===== src/rtl/mm_rd_seq_if.sv =====
// mm_rd_seq_if - command and operand-read bus of the MM read sequencer.
//   slave  : sequencer side. It takes the command fields and mxu_rdy, and drives
//            cmd_rdy, both read streams, mm_done and busy.
//   master : decode/MXU side, the mirror image of slave.
//   Signals: cmd_vld/cmd_rdy handshake; {iram,wram}_{start_addr,col_dir,row_dir,
//            col_len,row_len} command fields; mxu_rdy beat acceptance;
//            {iram,wram}_rd_{vld,addr} read beats; mm_done; busy.
interface mm_rd_seq_if #(
  parameter int ADDR_W = 12
);
  logic              cmd_vld;
  logic              cmd_rdy;
  logic [ADDR_W-1:0] iram_start_addr;
  logic              iram_col_dir;
  logic              iram_row_dir;
  logic [3:0]        iram_col_len;
  logic [3:0]        iram_row_len;
  logic [ADDR_W-1:0] wram_start_addr;
  logic              wram_col_dir;
  logic              wram_row_dir;
  logic [3:0]        wram_col_len;
  logic [3:0]        wram_row_len;
  logic              mxu_rdy;
  logic              iram_rd_vld;
  logic [ADDR_W-1:0] iram_rd_addr;
  logic              wram_rd_vld;
  logic [ADDR_W-1:0] wram_rd_addr;
  logic              mm_done;
  logic              busy;

  modport slave (
    input  cmd_vld, iram_start_addr, iram_col_dir, iram_row_dir, iram_col_len,
           iram_row_len, wram_start_addr, wram_col_dir, wram_row_dir,
           wram_col_len, wram_row_len, mxu_rdy,
    output cmd_rdy, iram_rd_vld, iram_rd_addr, wram_rd_vld, wram_rd_addr,
           mm_done, busy
  );

  modport master (
    output cmd_vld, iram_start_addr, iram_col_dir, iram_row_dir, iram_col_len,
           iram_row_len, wram_start_addr, wram_col_dir, wram_row_dir,
           wram_col_len, wram_row_len, mxu_rdy,
    input  cmd_rdy, iram_rd_vld, iram_rd_addr, wram_rd_vld, wram_rd_addr,
           mm_done, busy
  );
endinterface


===== src/rtl/mm_rd_seq.sv =====
// mm_rd_seq - matrix-multiply operand read sequencer.
// The block accepts one MM command and walks IRAM and WRAM in lockstep. Column
// is the inner loop and row is the outer loop. Each accepted beat (RUN and
// mxu_rdy) produces one read address per stream. A stream with fewer beats
// drops its vld and holds its last address. After the final beat the block
// spends one cycle in DONE with mm_done high, then returns to IDLE.
//   clk, rst_n : clock and asynchronous active-low reset
//   bus        : mm_rd_seq_if.slave (command fields, mxu_rdy, read streams,
//                cmd_rdy, mm_done, busy)
module mm_rd_seq #(
  parameter int ADDR_W     = 12,
  parameter int ROW_STRIDE = 16
) (
  input  logic            clk,
  input  logic            rst_n,
  mm_rd_seq_if.slave      bus
);

  typedef enum logic [1:0] {S_IDLE, S_RUN, S_DONE} state_t;

  // Walk configuration that is latched with the command.
  typedef struct packed {
    logic       col_dir;
    logic       row_dir;
    logic [3:0] col_len;
    logic [3:0] row_len;
  } cfg_t;

  // Live position of one stream. row_base is the address of column 0 in the
  // current row, so a row step never has to undo the column offset.
  typedef struct packed {
    logic              vld;
    logic [ADDR_W-1:0] addr;
    logic [ADDR_W-1:0] row_base;
    logic [3:0]        col;
    logic [3:0]        row;
  } strm_t;

  localparam logic [ADDR_W-1:0] STRIDE = ADDR_W'(ROW_STRIDE);
  localparam logic [ADDR_W-1:0] ONE    = ADDR_W'(1);

  state_t r_state, w_state_nxt;
  cfg_t   r_cfg_i, r_cfg_w;
  strm_t  r_str_i, r_str_w;

  logic w_cmd_acc, w_beat_acc, w_last_i, w_last_w, w_last_beat;

  function automatic logic at_end(input strm_t s, input cfg_t c);
    return s.vld && (s.col == c.col_len) && (s.row == c.row_len);
  endfunction

  // Position after one accepted, non-final beat. A stream that is already
  // exhausted keeps vld low and holds its address.
  function automatic strm_t step(input strm_t s, input cfg_t c);
    strm_t n;
    n = s;
    if (s.vld) begin
      if (s.col != c.col_len) begin
        n.col  = s.col + 4'd1;
        n.addr = c.col_dir ? s.addr - ONE : s.addr + ONE;
      end else if (s.row != c.row_len) begin
        n.col      = 4'd0;
        n.row      = s.row + 4'd1;
        n.row_base = c.row_dir ? s.row_base - STRIDE : s.row_base + STRIDE;
        n.addr     = n.row_base;
      end else begin
        n.vld = 1'b0;
      end
    end
    return n;
  endfunction

  assign w_cmd_acc   = (r_state == S_IDLE) && bus.cmd_vld;
  assign w_beat_acc  = (r_state == S_RUN) && bus.mxu_rdy;
  assign w_last_i    = at_end(r_str_i, r_cfg_i);
  assign w_last_w    = at_end(r_str_w, r_cfg_w);
  // The final beat is reached when each stream is either on its last beat or
  // already exhausted. The total count is therefore max(N_iram, N_wram).
  assign w_last_beat = (!r_str_i.vld || w_last_i) && (!r_str_w.vld || w_last_w);

  // NOTE: sequential state uses non-blocking assignments, so every register
  // samples the values from before the edge, whatever order the blocks run in.
  always_ff @(posedge clk or negedge rst_n) begin
    if (!rst_n) r_state <= S_IDLE;
    else        r_state <= w_state_nxt;
  end

  // NOTE: the default assignment at the top of this block covers every path,
  // so no latch is inferred for w_state_nxt.
  always_comb begin
    w_state_nxt = r_state;
    case (r_state)
      S_IDLE:  if (bus.cmd_vld) w_state_nxt = S_RUN;
      S_RUN:   if (w_beat_acc && w_last_beat) w_state_nxt = S_DONE;
      S_DONE:  w_state_nxt = S_IDLE;
      default: w_state_nxt = S_IDLE;
    endcase
  end

  always_ff @(posedge clk or negedge rst_n) begin
    if (!rst_n) begin
      r_cfg_i <= '0;
      r_cfg_w <= '0;
      r_str_i <= '0;
      r_str_w <= '0;
    end else if (w_cmd_acc) begin
      r_cfg_i <= '{col_dir: bus.iram_col_dir, row_dir: bus.iram_row_dir,
                   col_len: bus.iram_col_len, row_len: bus.iram_row_len};
      r_cfg_w <= '{col_dir: bus.wram_col_dir, row_dir: bus.wram_row_dir,
                   col_len: bus.wram_col_len, row_len: bus.wram_row_len};
      r_str_i <= '{vld: 1'b1, addr: bus.iram_start_addr,
                   row_base: bus.iram_start_addr, col: 4'd0, row: 4'd0};
      r_str_w <= '{vld: 1'b1, addr: bus.wram_start_addr,
                   row_base: bus.wram_start_addr, col: 4'd0, row: 4'd0};
    end else if (w_beat_acc) begin
      if (w_last_beat) begin
        // Entering DONE: both streams go quiet and the addresses hold.
        r_str_i.vld <= 1'b0;
        r_str_w.vld <= 1'b0;
      end else begin
        r_str_i <= step(r_str_i, r_cfg_i);
        r_str_w <= step(r_str_w, r_cfg_w);
      end
    end
  end

  assign bus.cmd_rdy      = (r_state == S_IDLE);
  assign bus.busy         = (r_state != S_IDLE);
  assign bus.mm_done      = (r_state == S_DONE);
  assign bus.iram_rd_vld  = r_str_i.vld;
  assign bus.iram_rd_addr = r_str_i.addr;
  assign bus.wram_rd_vld  = r_str_w.vld;
  assign bus.wram_rd_addr = r_str_w.addr;

endmodule


===== src/flat_wrapper.sv =====
// flat-port wrapper written by rule: the top's interface ports become plain ports
module mm_rd_seq_flat 
#(
  parameter int ADDR_W     = 12,
  parameter int ROW_STRIDE = 16
)
  (clk, rst_n, bus_cmd_vld, bus_iram_start_addr, bus_iram_col_dir, bus_iram_row_dir, bus_iram_col_len, bus_iram_row_len, bus_wram_start_addr, bus_wram_col_dir, bus_wram_row_dir, bus_wram_col_len, bus_wram_row_len, bus_mxu_rdy, bus_cmd_rdy, bus_iram_rd_vld, bus_iram_rd_addr, bus_wram_rd_vld, bus_wram_rd_addr, bus_mm_done, bus_busy);
  mm_rd_seq_if #(.ADDR_W(ADDR_W)) bus_i ();
  input  logic clk;
  input  logic rst_n;
  input wire logic [$bits(bus_i.cmd_vld)-1:0] bus_cmd_vld;
  input wire logic [$bits(bus_i.iram_start_addr)-1:0] bus_iram_start_addr;
  input wire logic [$bits(bus_i.iram_col_dir)-1:0] bus_iram_col_dir;
  input wire logic [$bits(bus_i.iram_row_dir)-1:0] bus_iram_row_dir;
  input wire logic [$bits(bus_i.iram_col_len)-1:0] bus_iram_col_len;
  input wire logic [$bits(bus_i.iram_row_len)-1:0] bus_iram_row_len;
  input wire logic [$bits(bus_i.wram_start_addr)-1:0] bus_wram_start_addr;
  input wire logic [$bits(bus_i.wram_col_dir)-1:0] bus_wram_col_dir;
  input wire logic [$bits(bus_i.wram_row_dir)-1:0] bus_wram_row_dir;
  input wire logic [$bits(bus_i.wram_col_len)-1:0] bus_wram_col_len;
  input wire logic [$bits(bus_i.wram_row_len)-1:0] bus_wram_row_len;
  input wire logic [$bits(bus_i.mxu_rdy)-1:0] bus_mxu_rdy;
  output wire logic [$bits(bus_i.cmd_rdy)-1:0] bus_cmd_rdy;
  output wire logic [$bits(bus_i.iram_rd_vld)-1:0] bus_iram_rd_vld;
  output wire logic [$bits(bus_i.iram_rd_addr)-1:0] bus_iram_rd_addr;
  output wire logic [$bits(bus_i.wram_rd_vld)-1:0] bus_wram_rd_vld;
  output wire logic [$bits(bus_i.wram_rd_addr)-1:0] bus_wram_rd_addr;
  output wire logic [$bits(bus_i.mm_done)-1:0] bus_mm_done;
  output wire logic [$bits(bus_i.busy)-1:0] bus_busy;
  assign bus_i.cmd_vld = bus_cmd_vld;
  assign bus_i.iram_start_addr = bus_iram_start_addr;
  assign bus_i.iram_col_dir = bus_iram_col_dir;
  assign bus_i.iram_row_dir = bus_iram_row_dir;
  assign bus_i.iram_col_len = bus_iram_col_len;
  assign bus_i.iram_row_len = bus_iram_row_len;
  assign bus_i.wram_start_addr = bus_wram_start_addr;
  assign bus_i.wram_col_dir = bus_wram_col_dir;
  assign bus_i.wram_row_dir = bus_wram_row_dir;
  assign bus_i.wram_col_len = bus_wram_col_len;
  assign bus_i.wram_row_len = bus_wram_row_len;
  assign bus_i.mxu_rdy = bus_mxu_rdy;
  assign bus_cmd_rdy = bus_i.cmd_rdy;
  assign bus_iram_rd_vld = bus_i.iram_rd_vld;
  assign bus_iram_rd_addr = bus_i.iram_rd_addr;
  assign bus_wram_rd_vld = bus_i.wram_rd_vld;
  assign bus_wram_rd_addr = bus_i.wram_rd_addr;
  assign bus_mm_done = bus_i.mm_done;
  assign bus_busy = bus_i.busy;
  mm_rd_seq #(.ADDR_W(ADDR_W), .ROW_STRIDE(ROW_STRIDE)) u_core (.clk(clk), .rst_n(rst_n), .bus(bus_i));
endmodule

===== config.mk =====
export PLATFORM = asap7
export DESIGN_NAME = mm_rd_seq_flat
export DESIGN_NICKNAME = d
export VERILOG_FILES = /design/src/rtl/mm_rd_seq_if.sv /design/src/rtl/mm_rd_seq.sv /design/src/flat_wrapper.sv
export SDC_FILE = /design/constraint.sdc
export NUM_CORES = 1
export LEC_CHECK = 0
export ABC_AREA = 1
export BUFFER_PORTS_ARGS = -buffer_cell BUFx2_ASAP7_75t_R
export CAP_MARGIN = 20
export CORE_AREA = 1 1 21 16.2
export CORNER = TC
export CTS_BUF_LIST = BUFx2_ASAP7_75t_R
export DETAILED_ROUTE_END_ITERATION = 6
export DIE_AREA = 0 0 22 17.2
export GPL_TIMING_DRIVEN = 0
export HOLD_SLACK_MARGIN = 12.0
export PLACE_DENSITY = 0.56
export SYNTH_ARGS = -nofsm -noshare
export SYNTH_HDL_FRONTEND = slang
export SYNTH_SLANG_ARGS = --single-unit

===== constraint.sdc =====
# times in ps, capacitances in fF
create_clock -name clk -period 320 [get_ports clk]
set_input_delay 32 -clock clk [delete_from_list [all_inputs] [get_ports clk]]
set_output_delay 32 -clock clk [all_outputs]
set_load 5 [all_outputs]

==> metrics.txt <==
Syn Inst Count=807; XOR/XNOR Fraction of Synth Area=10.47%; r2r worst-path depth=9; placed insts=1083; critical-path maximum fanout=5; Worst setup EP type=register; drt total wl=approximately 2.4 mm; unrepaired setup endpoints after global routing=true; Post-DP HPWL=1.826 mm; Worst-Skew Late Latency=73 ps; largest stage delay on the critical path=83 ps; First DRT Iteration DRCs=114; # IOs=77; cts bufs inserted=9; number of routed nets with antenna violations=0; Power, Total=3.521 mW; vias per cell=6.417; layout cell share with drive strength beyond 1=41.01%; WL/cell=1.919 um; Residual DRC=0; GPL Wtd Cong=0.5788; first-pass GRT wire length=3.702 mm; Max-Cap Viols=0; Synth Register Bits=a little under 90; sequential area share after synthesis=between 30 and 40%; Yosys top cell by area=DFFASRHQNx1; top_reg_cell synth=DFFASRHQNx1; CP bufs+invs=2; Nets=1181; clock sink count=88; Final setup viols=1; via count=7995; largest family of logic cells by synthesized area=compound AO/OA/AOI/OAI gates; Root Buffer Master=BUFx2; area grow syn2layout=25.93%; CP Cell Sequence=XOR2x2 > NOR2x2 > AND2x4 > AOI21x1 > AOI21x1 > INVx3 > BUFx3 > AOI21x1 > NOR2x1; post-synthesis compound-gate area fraction=about 27%; post-route insts no fill=1246; fmax=3104 MHz; cell mode on critical path=AOI21x1; CP delay by family, top=flip-flops; hold path depth=5; ranking of synthesized cells by area=DFFASRHQNx1 (32%), OAI21x1 (8.7%), XOR2x2 (7.2%), AOI21x1 (6.8%), AO21x1 (6.1%); HP Class=in2reg; TritonCTS clock tree=done; Mapped Area=103.1 um^2; final hold viol count=0; period utilization=100.7%; vias in the first global route=7117; die span in x=between 20 and 25 um; Max clock buf depth=2; diodes inserted=0; post-synthesis adder-cell area fraction=0.7923%; Peak supply drop=approximately 0.0060 V; failing checks=setup timing; post-synthesis simple-gate area fraction=19.79%; post-route clock skew=8.221 ps; Finished Core Util=43.07%; pwr dens=27130 mW/mm^2; setup ws final=-2.114 ps; die height=17.20 um; total grt overflow=0; row cnt=56; Yosys top cell area share=between 30 and 40%; setup TNS=-2.114 ps; slowest library cell on the worst path=DFFASRHQNx1; Buffers on Ports=75; die area=378.4 um^2; Worst EP required=373 ps; Levels on crit path=9; Tmin final=between 300 and 400 ps; Unique masters post-synth=37; CP startpoint kind=register; Post-synth ARST share=between 90% and 100%; Crit Path Class=reg2reg; Initial Utilization=34.20%; Ys Warns=1; worst path arrival time=375 ps; Max-slew headroom=a little over three fifths; mean post-synth cell area=0.1277 um^2; Final Max Tran Viols=0; H-tree levels=3; largest net degree at the start of global routing=37; drt pass-1 iters=4; outcome=complete, but fails checks; area of the core=~300 um^2; worst slew pin tran=117.7 ps; gr usage total=7.726%; Leakage Power=93.12 nW; clk slew on worst S/H paths=48 ps
[path summary, 6_finish.rpt]
path,slack [ps],from,endpoint
worst min register to register,54,u_core.r_str_i[9],u_core.r_str_i[9]
worst max register to register,-2,u_core.r_str_i[4],u_core.r_str_i[6]
worst min-delay path,19,bus_iram_col_dir,u_core.r_cfg_i[9]
max in group asynchronous,207,rst_n,u_core.r_str_i[2]
min in group asynchronous,27,rst_n,u_core.r_cfg_w[9]
worst max-delay path,-2,u_core.r_str_i[4],u_core.r_str_i[6]
[metrics by stage]
stage | instance area (um^2) | setup WS (ps) | hold WS, ps
after detailed placement | 116.4 | -35.45 | 45.70
after global routing | 129.8 | -9.329 | 12.11
final | 129.8 | -2.114 | 18.69
after CTS | 127.6 | -3.693 | 14.54
after floorplan | 106.9 | 1.833 | 10.84
after global placement | 115.6 | -34.91 | 55.43
[cells in the mapped netlist (7+ instances only)]
master,n
INVx1,108
XOR2x2,46
NAND2x2,7
AND3x1,31
AO21x2,10
NAND2x1,61
NOR2x1,62
AO21x1,72
XNOR2x2,18
OAI21x1,77
NAND3x1,9
AOI21x1,60
OR3x1,9
OA21x2,39
AND2x2,24
DFFASRHQNx1,88
BUFx2,44
[routing by layer]
metal / global-route usage (%) / vias up / wire [um]
M1: - / 3123 / -
M2: 20.56 / 4480 / 1096
M3: 14.23 / 321 / 1085
M4: 1.485 / 71 / 149
M5: 1.632 / 0 / 60
M6: 0 / 0 / 0
M7: 0 / - / 0
[repair_timing]
action                                 4_1_cts  5_1_grt
pin swaps                                    3       22
setup buffers                               12       20
gates resized for setup                     12       17
cloned                                       0        1
hold buffers                               115        0
setup endpoints to repair                   47       47
endpoints found under the hold margin      110        0
[sequential cells by signal, summed over array words and instances (netlist names)]
name and flops:
u_core.bus.iram_rd_addr 12, u_core.r_cfg_i 10, u_core.r_cfg_w 10, u_core.bus.wram_rd_vld 1
u_core.r_str_i 20, u_core.bus.iram_rd_vld 1, u_core.r_str_w 20, u_core.r_state 2
u_core.bus.wram_rd_addr 12
[cell type report]
cell class | count | area [um^2]
Clock buffer | 10 | 0.7290
Fill cell | 1666 | 171.5
Clock inverter | 6 | 0.6269
Multi-Input combinational cell | 550 | 60.48
Buffer | 51 | 4.316
Sequential cell | 88 | 33.36
Timing Repair Buffer | 224 | 17.60
Tie cell | 88 | 3.849
Inverter | 116 | 5.482
Tap cell | 112 | 3.266
Timing Repair inverter | 1 | 0.07290
[cells in the final DEF (no fill, tap or decap), types with 5 or more instances in the layout]
master and instances:
NAND2x1 59, OR3x1 9, DFFASRHQNx1 88, NAND3x1 9, NOR2x2 5, AOI21x1 60, INVx1 103, BUFx2 239
TIEHIx1 88, AO21x1 72, NAND2x2 9, OAI21x1 77, XNOR2x2 18, XOR2x2 46, BUFx6f 6, INVx2 10
AO21x2 10, AND3x1 30, NOR2x1 59, BUFx3 34, OA21x2 39, INVx3 6, AND2x2 23
[worst reg2reg max path, delay by kind of cell, from the launching register on]
kind	cells	stage delay (ps)
flip-flops	1	83
AO/OA/AOI/OAI	3	67
buffers and inverters	2	54
AND/OR/NAND/NOR	3	51
XOR/XNOR	1	47
[report_power, final]
part           leakage (nW)  internal, mW  switching [mW]
clock network          1.11        0.0384           0.118
logic                  77.2          1.22            1.47
registers              14.8         0.532           0.140
[cell families (layout without fill, tap and decap cells)]
group           after synthesis  count (layout)
compound gates              263             263
simple gates                216             216
buf+inv                     168             408
flops                        88              88
xor+xnor                     67              67
fa+ha+maj                     4               4
other cells                   1              88
Note: power is estimated with default switching activity, not from simulation.
